File: src/rtl/arm_pkg.sv
// Shared types and constants for the EXE/MEM pipeline boundary.
// Holds the status-flag layout, the pipeline entry record and the occupancy encoding.
package arm_pkg;

    localparam int ARM_DATA_W = 32;
    localparam int ARM_REG_W  = 4;

    // Bit positions inside the {Z,C,N,V} status nibble; SR_C is the ALU carry-in.
    localparam int SR_Z = 3;
    localparam int SR_C = 2;
    localparam int SR_N = 1;
    localparam int SR_V = 0;

    typedef struct packed {
        logic z;
        logic c;
        logic n;
        logic v;
    } status_t;

    typedef struct packed {
        logic [ARM_DATA_W-1:0] result;
        logic [ARM_DATA_W-1:0] store_val;
        logic [ARM_REG_W-1:0]  dest;
        logic                  wb_en;
        logic                  mem_r_en;
        logic                  mem_w_en;
    } exe_mem_t;

    // Encoded so that bit 0 is the main-entry valid and bit 1 the skid-entry valid.
    typedef enum logic [1:0] {
        OCC_EMPTY = 2'b00,
        OCC_ONE   = 2'b01,
        OCC_FULL  = 2'b11
    } occ_t;

endpackage

File: src/rtl/status_reg.sv
// Architectural {Z,C,N,V} status register with synchronous reset and load enable.
// Feeds the committed flags back to the ALU.
module status_reg
    import arm_pkg::*;
(
    input  logic       clk,
    input  logic       rst,
    input  logic       i_load,
    input  logic [3:0] i_d,
    output logic [3:0] o_q
);

    status_t r_q;

    // NOTE: sequential state is always assigned with <= so every flop samples pre-edge values.
    always_ff @(posedge clk) begin
        if (rst) begin
            r_q <= '0;
        end else if (i_load) begin
            r_q <= status_t'(i_d);
        end
    end

    assign o_q = r_q;

endmodule

File: src/rtl/exe_mem_reg.sv
// EXE->MEM pipeline register built as a 2-entry skid buffer, plus the committed status register.
// in_ready comes straight from a flop, so MEM backpressure never reaches EXE combinationally.
module exe_mem_reg
    import arm_pkg::*;
#(
    parameter int DATA_W = ARM_DATA_W,
    parameter int REG_W  = ARM_REG_W
) (
    input  logic              clk,
    input  logic              rst,
    input  logic              in_valid,
    output logic              in_ready,
    input  logic [DATA_W-1:0] in_alu_result,
    input  logic [3:0]        in_status,
    input  logic              in_s,
    input  logic [DATA_W-1:0] in_store_val,
    input  logic [REG_W-1:0]  in_dest,
    input  logic              in_wb_en,
    input  logic              in_mem_r_en,
    input  logic              in_mem_w_en,
    input  logic              flush,
    output logic              out_valid,
    input  logic              out_ready,
    output logic [DATA_W-1:0] out_alu_result,
    output logic [DATA_W-1:0] out_store_val,
    output logic [REG_W-1:0]  out_dest,
    output logic              out_wb_en,
    output logic              out_mem_r_en,
    output logic              out_mem_w_en,
    output logic [3:0]        sr
);

    occ_t     r_state;
    exe_mem_t r_main;
    exe_mem_t r_skid;

    logic     w_main_valid;
    logic     w_skid_valid;
    logic     w_acc;
    logic     w_pop;
    exe_mem_t w_in;

    assign w_main_valid = r_state[0];
    assign w_skid_valid = r_state[1];

    assign in_ready  = !w_skid_valid;
    assign out_valid = w_main_valid;

    assign w_acc = in_valid & in_ready & !flush;
    assign w_pop = w_main_valid & out_ready;

    assign w_in = '{
        result:    in_alu_result,
        store_val: in_store_val,
        dest:      in_dest,
        wb_en:     in_wb_en,
        mem_r_en:  in_mem_r_en,
        mem_w_en:  in_mem_w_en
    };

    always_ff @(posedge clk) begin
        if (rst) begin
            // NOTE: both entries are cleared, not just the valid bits, because out_* must read 0 after reset.
            r_state <= OCC_EMPTY;
            r_main  <= '0;
            r_skid  <= '0;
        end else if (flush) begin
            r_state <= OCC_EMPTY;
        end else begin
            unique case (r_state)
                OCC_EMPTY: begin
                    if (w_acc) begin
                        r_main  <= w_in;
                        r_state <= OCC_ONE;
                    end
                end
                OCC_ONE: begin
                    if (w_acc && w_pop) begin
                        r_main <= w_in;
                    end else if (w_acc) begin
                        r_skid  <= w_in;
                        r_state <= OCC_FULL;
                    end else if (w_pop) begin
                        r_state <= OCC_EMPTY;
                    end
                end
                OCC_FULL: begin
                    if (w_pop) begin
                        r_main  <= r_skid;
                        r_state <= OCC_ONE;
                    end
                end
                default: r_state <= OCC_EMPTY;
            endcase
        end
    end

    assign out_alu_result = r_main.result;
    assign out_store_val  = r_main.store_val;
    assign out_dest       = r_main.dest;
    assign out_wb_en      = r_main.wb_en;
    assign out_mem_r_en   = r_main.mem_r_en;
    assign out_mem_w_en   = r_main.mem_w_en;

    // Flags commit only with an accepted instruction, so a flushed input never touches sr.
    status_reg u_status_reg (
        .clk    (clk),
        .rst    (rst),
        .i_load (w_acc & in_s),
        .i_d    (in_status),
        .o_q    (sr)
    );

endmodule

File: config.mk
export PLATFORM = asap7
export DESIGN_NAME = exe_mem_reg
export DESIGN_NICKNAME = d
export VERILOG_FILES = /design/src/rtl/arm_pkg.sv /design/src/rtl/status_reg.sv /design/src/rtl/exe_mem_reg.sv
export SDC_FILE = /design/constraint.sdc
export NUM_CORES = 1
export LEC_CHECK = 0
export BUFFER_PORTS_ARGS = -buffer_cell BUFx2_ASAP7_75t_R
export CAP_MARGIN = 40
export CORE_MARGIN = 2
export CORE_UTILIZATION = 55
export CORNER = BC
export DETAILED_ROUTE_END_ITERATION = 8
export GPL_ROUTABILITY_DRIVEN = 1
export PLACE_DENSITY = 0.81
export SLEW_MARGIN = 30
export SYNTH_ARGS = -nofsm -noshare
export SYNTH_HDL_FRONTEND = slang
export SYNTH_SLANG_ARGS = --single-unit
File: constraint.sdc
# times in ps, capacitances in fF
create_clock -name clk -period 250 [get_ports clk]
set_input_delay 50 -clock clk [delete_from_list [all_inputs] [get_ports clk]]
set_output_delay 50 -clock clk [all_outputs]
set_load 2 [all_outputs]
==> out/qor.csv, run 1 <==
metric,value,unit
status,"complete, no violations",
post-DR vias/cell,7.171,
final net count,947,
Die Ht,17.54,µm
"Cell Area, Placed",112.3,µm²
CP arrival,274,ps
setup TNS,0,ps
first-pass GRT wire length,3379,µm
Final Util,66.91,%
Final period util,90.49,%
Yosys top cell area share,42.77,%
"top cells by area, synth","DFFHQNx1 (43%), AOI211x1 (12%), OA211x2 (8.7%), OA21x2 (7.2%), NAND2x1 (6.6%)",
Final Critical Period,226.2,ps
Slew headroom,56.00,%
total CTS buffers,17,
hold buffers post-CTS,1,
Net Sw Frac,23.21,%
Setup Crit Path Kind,reg2reg,
switching pwr,550.7,µW
vias in the first global route,6727,
Root Driver,BUFx4,
Worst Hold Endpoint,out_store_val[4]$_SDFFE_PP0P_,
skew final,8.287,ps
CTS resizes,0,
Worst Setup End Kind,register,
Layout Cells excl Fill,976,
Final Hold Fails,0,
Fill cells,893,
Die Wd,17.54,µm
Yosys cell types,17,
"commonest cells after routing, fill and taps aside","BUFx2 (159), DFFHQNx1 (148), INVx1 (80)",
Pwr Total,2.372,mW
count of yosys warnings during synthesis,1,
Yosys reg bits,148,
largest fanout on the critical path,36,
Static Leak,69.00,nW
Die ar.,307.8,µm²
grt total ovfl,0,
Syn Nets,825,
WL M3,997,µm
Port-buffer cells,157,
htree depth,4,
placed insts,943,
Sequential Power Share,40.8,%
Mean Syn Cell Area,0.1356,µm²
Initial DRC Count,109,
CTS tree,done,
Int Pwr,1.822,mW
Initial Utilization,56.72,%
CP Launch Type,register,
Peak VDD IR,7.556,mV
RSZ-0062 raised after global routing,false,
n_diodes,0,
Hold Path Class,in2reg,
power per cell area,19930,nW/µm²
Logic pwr share,13.1,%
hold path startpoint,rst,
R2R Path Start,r_state[1]$_SDFFE_PP0P_,
Clock power frac,46.1,%
r2r setup slk,24,ps
reg2reg end,out_alu_result[6]$_SDFFE_PP0P_,
I/O pin total,158,
number of max-cap violations,0,
Core Footprint,177.9,µm²
vias,6999,
WL per Instance,2.206,µm
largest net degree at the start of global routing,73,
worst-skew pair later-pin latency,65,ps
Critical Path RT,298,ps
cell area after synthesis,100.9,µm²
drt first pass iters,2,
Post-route DRC,0,
Total Routing Usage GR,8.450,%
largest area contributor in the netlist,DFFHQNx1,
FP Rows,49,
gpl congestion,0.5570,
M4 Routed Length,268,µm
Max Clk Rate,4420,MHz
Post-Synthesis Cells,744,
area growth from synthesis to layout,17.98,%
CTS Sinks,148,
Tightest Pin Transition,140.8,ps
antenna-violating nets left,0,
HPWL after detailed placement,1519,µm
fin area,119.0,µm²
Final Max Slew Viols,0,
WL final,2153,µm
fraction of layout cells with a size suffix above 1,40.43,%
number of setup violations in the final report,0,
register area share after synthesis,42.77,%
Hold Path Depth,2,
Reg2Reg Depth,6,
clock slew seen by the registers of the worst setup and hold paths,12,ps
CTS Buffer Depth,2,
setup bufs post-CTS,0,
M2 wire length,745,µm
"most common cell after layout, fill and taps aside",BUFx2,
-- layout make-up --
cell class	count	area, µm²	share of cell area, %
clock buffers	25	6.138	5.157
inverters	80	3.499	2.940
well taps	98	2.858	2.401
multi-input cells	445	48.71	40.92
clock inverters	6	0.4811	0.4042
repair buffers	174	14.19	11.92
flip-flops and latches	148	43.16	36.26
-- logic make-up (layout without fill, tap and decap cells) --
logic type | after synthesis | count (layout) | synth area share [%]
buf+inv | 151 | 285 | 9.032
flops | 148 | 148 | 42.77
compound gates | 293 | 293 | 34.93
simple gates | 152 | 152 | 13.27
-- critical path, cell delays in order, from the launching register on --
cell and delay [ps]:
DFFHQNx1 55, INVx1 19, OAI22x1 18, BUFx3 36
BUFx16f 30, OA21x2 24, AOI211x1 12
-- per-stage QoR --
stage | hold slack [ps] | worst slack [ps]
6_report | 4.592 | 23.77
5_1_grt | 1.403 | 18.59
4_1_cts | 1.930 | 34.89
3_5_place_dp | 46.78 | 41.25
3_3_place_gp | 46.80 | 40.26
2_1_floorplan | 45.81 | 61.87
-- flip-flops by register name (all words and copies together) (netlist names) --
| register | flops |
|---|---|
| out_dest | 4 |
| out_wb_en | 1 |
| out_mem_r_en | 1 |
| u_status_reg.o_q | 4 |
| out_mem_w_en | 1 |
| r_skid | 71 |
| out_store_val | 32 |
| out_alu_result | 32 |
| r_state | 2 |
-- cell usage after synthesis --
| cell type | count |
|---|---|
| OR4x1 | 2 |
| OAI22x1 | 1 |
| AOI211x1 | 72 |
| BUFx2 | 51 |
| OR3x1 | 1 |
| BUFx4f | 1 |
| OA21x2 | 71 |
| BUFx3 | 17 |
| AO21x1 | 73 |
| NOR2x1 | 72 |
| AOI21x1 | 1 |
| OA211x2 | 75 |
| INVx1 | 80 |
| BUFx6f | 2 |
| NOR2x2 | 1 |
| DFFHQNx1 | 148 |
| NAND2x1 | 76 |
-- metal layers --
layer	vias up	GRT usage, %	part of all wire [%]
M1	2781	-	-
M7	-	0	0
M6	0	0	0
M2	3676	17.13	35
M3	417	16.37	46
M5	0	3.823	6.6
M4	125	4.162	12
-- worst max path at each step --
stage | start | to | slack [ps] | cells past startpoint
after global placement | r_state[1]$_SDFFE_PP0P_ | out_alu_result[13]$_SDFFE_PP0P_ | 40 | 5
after floorplan | r_state[1]$_SDFFE_PP0P_ | r_skid[61]$_SDFFE_PP0P_ | 62 | 7
after CTS | r_state[1]$_SDFFE_PP0P_ | out_alu_result[6]$_SDFFE_PP0P_ | 35 | 6
final | r_state[1]$_SDFFE_PP0P_ | out_alu_result[6]$_SDFFE_PP0P_ | 24 | 6
after detailed placement | in_valid | r_skid[49]$_SDFFE_PP0P_ | 41 | 6
after global routing | r_state[1]$_SDFFE_PP0P_ | out_alu_result[6]$_SDFFE_PP0P_ | 19 | 6
-- power by group through the flow --
stage | clock network [mW] | registers (mW) | logic (mW)
2_1_floorplan | 0 | 0.992 | 0.219
3_3_place_gp | 0 | 0.995 | 0.304
3_5_place_dp | 0 | 0.996 | 0.310
4_1_cts | 1.10 | 0.969 | 0.313
5_1_grt | 1.12 | 0.970 | 0.326
6_report | 1.09 | 0.969 | 0.311
Note: power is estimated with default switching activity, not from simulation.
==> run 2, diff against run 1 <==
- REMOVE_ABC_BUFFERS: not set -> 1
==> run 2 against run 1 <==
Die area stayed put; fmax is 1.3% higher; final cell count is 0.10% lower; via count is 1.4% higher; register-to-register slack better by 3 ps; critical path depth is 1 lower; clock-buffer cell count is 3 higher; flip-flop and latch count stayed put; sequential power hardly changed; non-clock buffer count is 1 higher; sequential share of layout area is 0.55 points higher; clock skew is 4.1 ps lower; critical path type unchanged; largest cell class unchanged.
==> out/qor.csv, run 2 (same netlist as run 1, synthesis figures left out) <==
metric,value,unit
status,"complete, no violations",
Hold Path Depth,3,
FP Rows,49,
Setup Crit Path Kind,reg2reg,
Initial DRC Count,114,
M3 Use GR,15.70,%
Fill cells,892,
"CP delay by family, top",simple AND/OR/NAND/NOR gates,
Critical Path RT,301,ps
vias,7094,
Final Hold Fails,0,
htree depth,4,
WL final,2110,µm
skew final,4.196,ps
CTS tree,done,
HPWL after detailed placement,1496,µm
"most common cell after layout, fill and taps aside",BUFx2,
Die Wd,17.54,µm
Initial Utilization,56.72,%
Peak VDD IR,6.443,mV
WL per Instance,2.164,µm
n_diodes,0,
register bank with the most flops,r_skid,
Worst Hold Endpoint,r_state[1]$_SDFFE_PP0P_,
largest net degree at the start of global routing,76,
"critical path, cell by cell","NAND2x1, OR4x2, BUFx6f, NAND2x1, OA211x2",
GRT Max-Usage Layer,M2,
Core Footprint,177.9,µm²
Final period util,89.36,%
setup bufs post-CTS,0,
CTS Buffer Depth,2,
Root Driver,BUFx4,
Final Critical Period,223.4,ps
vias in the first global route,6533,
Die ar.,307.8,µm²
number of max-cap violations,0,
placed insts,945,
CP Launch Type,register,
grt total ovfl,0,
power per cell area,18590,nW/µm²
Buf/Inv on CP,1,
Port-buffer cells,157,
Tightest Pin Transition,138.5,ps
Hold Path Class,in2reg,
max reg flops,71,
FF/Latch Area,43.16,µm²
RSZ-0062 raised after global routing,false,
total CTS buffers,17,
Worst Setup End Kind,register,
number of setup violations in the final report,0,
Static Leak,66.57,nW
clock slew seen by the registers of the worst setup and hold paths,11,ps
reg2reg end,r_skid[43]$_SDFFE_PP0P_,
Total Routing Usage GR,8.255,%
Max Clk Rate,4476,MHz
Slowest Stage Delay on Critical Path,56,ps
area growth from synthesis to layout,16.20,%
Global Route M2 Usage,17.38,%
gpl congestion,0.5415,
Layout Cells excl Fill,975,
M4 Use GR,4.021,%
CTS Sinks,148,
post-DR vias/cell,7.276,
fraction of layout cells with a size suffix above 1,40.36,%
Final Max Slew Viols,0,
I/O pin total,158,
Post-route DRC,0,
Slew headroom,56.73,%
largest fanout on the critical path,59,
fin area,117.2,µm²
"Cell Area, Placed",111.9,µm²
"commonest cells after routing, fill and taps aside","BUFx2 (162), DFFHQNx1 (148), INVx1 (80)",
drt first pass iters,4,
r2r setup slk,27,ps
worst-skew pair later-pin latency,62,ps
CP arrival,274,ps
first-pass GRT wire length,3298,µm
antenna-violating nets left,0,
area of the multi-input gates,48.71,µm²
Die Ht,17.54,µm
R2R Path Start,r_state[1]$_SDFFE_PP0P_,
hold path startpoint,in_valid,
Reg2Reg Depth,5,
final net count,948,
Worst path most repeated cell,NAND2x1,
"Slowest-stage cell, CP",DFFHQNx1,
==> run 2: routing by layer <==
metal | wire length [µm] | share of wire [%] | vias up
M7 | 0 | 0 | -
M6 | 0 | 0 | 0
M5 | 124 | 5.9 | 0
M4 | 271 | 13 | 108
M3 | 985 | 47 | 447
M2 | 729 | 35 | 3758
M1 | - | - | 2781
==> run 2: per-stage QoR <==
stage | util (%) | hold WS [ps] | setup WS, ps | setup TNS [ps] | power [mW]
2_1_floorplan | - | 45.26 | -228.0 | -31270 | 1.198
3_3_place_gp | 62.91 | 46.84 | 39.21 | 0 | 1.299
3_5_place_dp | 62.91 | 47.14 | 36.26 | 0 | 1.304
4_1_cts | 65.90 | 2.763 | 46.72 | 0 | 2.187
5_1_grt | 65.90 | 3.610 | 28.72 | 0 | 2.228
6_report | 65.90 | 4.439 | 26.59 | 0 | 2.180
==> run 2: cell type report <==
type,count,share of cell area (%)
timing repair buffer,175,11.74
tap,98,2.438
sequential,148,36.81
clock inverter,1,0.06218
inverter,80,2.985
clock buffer,28,4.415
multi-input combinational,445,41.55
==> run 2: how the worst max path moves through the flow <==
stage | startpoint | endpoint | cells past startpoint
after floorplan | r_state[1]$_SDFFE_PP0P_ | r_skid[0]$_SDFFE_PP0P_ | 3
after global routing | r_state[1]$_SDFFE_PP0P_ | out_store_val[9]$_SDFFE_PP0P_ | 5
after global placement | in_valid | r_skid[34]$_SDFFE_PP0P_ | 6
final | r_state[1]$_SDFFE_PP0P_ | r_skid[43]$_SDFFE_PP0P_ | 5
after CTS | r_state[1]$_SDFFE_PP0P_ | out_store_val[16]$_SDFFE_PP0P_ | 5
after detailed placement | in_valid | r_skid[39]$_SDFFE_PP0P_ | 6
==> run 2: worst register-to-register path, stage delays in order, from the launching register on <==
cell      delay, ps
DFFHQNx1         56
NAND2x1          16
OR4x2            41
BUFx6f           26
NAND2x1          51
OA211x2          22
==> run 2: repair_timing <==
item | CTS | global route
endpoints found under the hold margin | 1 | 0
resized for setup | 0 | 0
hold buffers | 1 | 0
==> run 2: report_power, final <==
group	switching [mW]	internal (mW)
Combinational	0.153	0.154
Sequential	0.0236	0.946
Clock	0.334	0.569
Total	0.511	1.67
==> run 3, diff against run 2 <==
- SYNTH_HIERARCHICAL: not set -> 1
- SYNTH_MINIMUM_KEEP_SIZE: not set -> 0
==> run 3 against run 2 <==
Largest power group unchanged; synthesized cell count up 0.54%; global-route usage up 0.17 points; total power up 0.70%; register-to-register slack better by 13 ps; critical path depth up 1; setup slack better by 13 ps; highest routed layer unchanged.
==> out/qor.csv, run 3 <==
metric,value,unit
Post-Synthesis Cells,748,
WL per Instance,2.162,µm
ys flop type,DFFHQNx1,
I/O pin total,158,
Static Leak,67.57,nW
r2r setup slk,40,ps
Post-synth ARST share,0,%
clock slew seen by the registers of the worst setup and hold paths,12,ps
WL final,2149,µm
largest net degree at the start of global routing,54,
vias in the first global route,6717,
"commonest cells after routing, fill and taps aside","BUFx2 (160), DFFHQNx1 (148), INVx1 (80)",
register area share after synthesis,42.55,%
antenna-violating nets left,0,
gpl congestion,0.5743,
M2 wire length,816,µm
Port-buffer cells,157,
status,"complete, no violations",
drt first pass iters,4,
Commonest cells post-synth,"DFFHQNx1 (148), INVx1 (80), NAND2x1 (76)",
fin worst setup slack,40.07,ps
Max Clk Rate,4764,MHz
"most common cell after layout, fill and taps aside",BUFx2,
Tightest Pin Transition,126.6,ps
reg2reg end,out_store_val[28]$_SDFFE_PP0P_,
number of max-cap violations,0,
fin area,118.5,µm²
Fill cells,906,
number of setup violations in the final report,0,
power per cell area,18530,nW/µm²
Post-route DRC,0,
CP arrival,255,ps
"top cells by area, synth","DFFHQNx1 (43%), AOI211x1 (12%), OA211x2 (8.2%), OA21x2 (7.1%), NAND2x1 (6.6%)",
"count leader, synth",DFFHQNx1,
post-DR vias/cell,7.147,
Die Ht,17.58,µm
hold path startpoint,flush,
Total Routing Usage GR,8.429,%
Hold Path Depth,2,
HPWL after detailed placement,1569,µm
count of yosys warnings during synthesis,33,
total CTS buffers,17,
max reg flops,71,
R2R Path Start,r_state[1]$_SDFFE_PP0P_,
WP depth,6,
vias,7104,
"critical path, cell by cell","BUFx3, INVx1, AO21x2, BUFx6f, OA21x2, AOI211x1",
Final Hold Fails,0,
grt total ovfl,0,
CTS tree,done,
Slowest Stage Delay on Critical Path,41,ps
Initial DRC Count,117,
Worst Setup End Kind,register,
Yosys top cell area share,42.55,%
Post-Place Worst Slack,26.56,ps
area growth from synthesis to layout,16.80,%
first-pass GRT wire length,3384,µm
Final Max Slew Viols,0,
RSZ-0062 raised after global routing,false,
"Slowest-stage cell, CP",DFFHQNx1,
Final period util,83.97,%
CTS Sinks,148,
CTS resizes,0,
Yosys reg bits,148,
Critical Path Source,r_state[1]$_SDFFE_PP0P_,
Initial Utilization,56.79,%
Root Driver,BUFx4,
Yosys cell types,18,
Buf/Inv on CP,3,
n_diodes,0,
area of the multi-input gates,49.08,µm²
FP Rows,49,
cell area after synthesis,101.4,µm²
Setup Crit Path Kind,reg2reg,
Die ar.,309.1,µm²
fraction of layout cells with a size suffix above 1,41.18,%
CTS Buffer Depth,2,
Final Critical Period,209.9,ps
Reg2Reg Depth,6,
Die Wd,17.58,µm
Peak VDD IR,6.932,mV
highest routing layer actually used,M5,
Mean Syn Cell Area,0.1356,µm²
WL M3,986,µm
M4 Routed Length,226,µm
Slew headroom,60.43,%
register bank with the most flops,r_skid,
Hold Path Class,in2reg,
htree depth,4,
final net count,964,
"CP delay by family, top",compound AO/OA/AOI/OAI gates,
Critical Path RT,295,ps
largest area contributor in the netlist,DFFHQNx1,
Worst Hold Endpoint,r_state[0]$_SDFFE_PP0P_,
"Cell Area, Placed",112.9,µm²
worst-skew pair later-pin latency,61,ps
largest fanout on the critical path,50,
skew final,3.703,ps
CP Launch Type,register,
Core Footprint,178.6,µm²
FF/Latch Area,43.16,µm²
-- run 3: how the worst max path moves through the flow --
stage | slack, ps | to
2_1_floorplan | -228 | r_skid[0]$_SDFFE_PP0P_
3_3_place_gp | 31 | r_skid[21]$_SDFFE_PP0P_
3_5_place_dp | 27 | r_skid[42]$_SDFFE_PP0P_
4_1_cts | 55 | out_valid
5_1_grt | 36 | out_store_val[28]$_SDFFE_PP0P_
6_report | 40 | out_store_val[28]$_SDFFE_PP0P_
-- run 3: report_power, final --
part           switching [mW]  total, mW  internal [mW]
Sequential             0.0228      0.968          0.945
Clock                   0.352      0.920          0.568
Combinational           0.154      0.307          0.153
-- run 3: cells by family after synthesis --
| family | synth area share, % |
|---|---|
| AND/OR/NAND/NOR | 13.55 |
| flip-flops | 42.55 |
| AO/OA/AOI/OAI | 34.74 |
| buffers and inverters | 9.156 |
-- run 3: repair_timing --
| action | 4_1_cts | 5_1_grt |
|---|---|---|
| setup buffers | 0 | 0 |
| endpoints found under the setup margin | 0 | 0 |
| hold endpoints to repair | 0 | 1 |
| hold buffers | 0 | 1 |
-- run 3: routing by layer --
layer	GRT usage, %	vias to the layer above
M7	0	-
M3	16.13	405
M6	0	0
M5	3.546	0
M4	3.611	92
M2	18.07	3790
M1	-	2817
-- run 3: area by class of cell --
type / instances / area share (%)
multi-input cells: 449 / 41.42
clock inverters: 5 / 0.3077
inverters: 80 / 2.953
flip-flops and latches: 148 / 36.43
repair buffers: 187 / 12.16
well taps: 98 / 2.412
clock buffers: 27 / 4.319
-- run 3: metrics by stage --
step	total power, mW	instances	utilization (%)	TNS [ps]	hold slack (ps)
2_1_floorplan	1.196	677	-	-31594	44.73
3_3_place_gp	1.298	961	63.22	0	46.12
3_5_place_dp	1.302	961	63.22	0	46.83
4_1_cts	2.206	993	66.29	0	0.09272
5_1_grt	2.245	994	66.33	0	0.2855
6_report	2.195	994	66.33	0	3.586
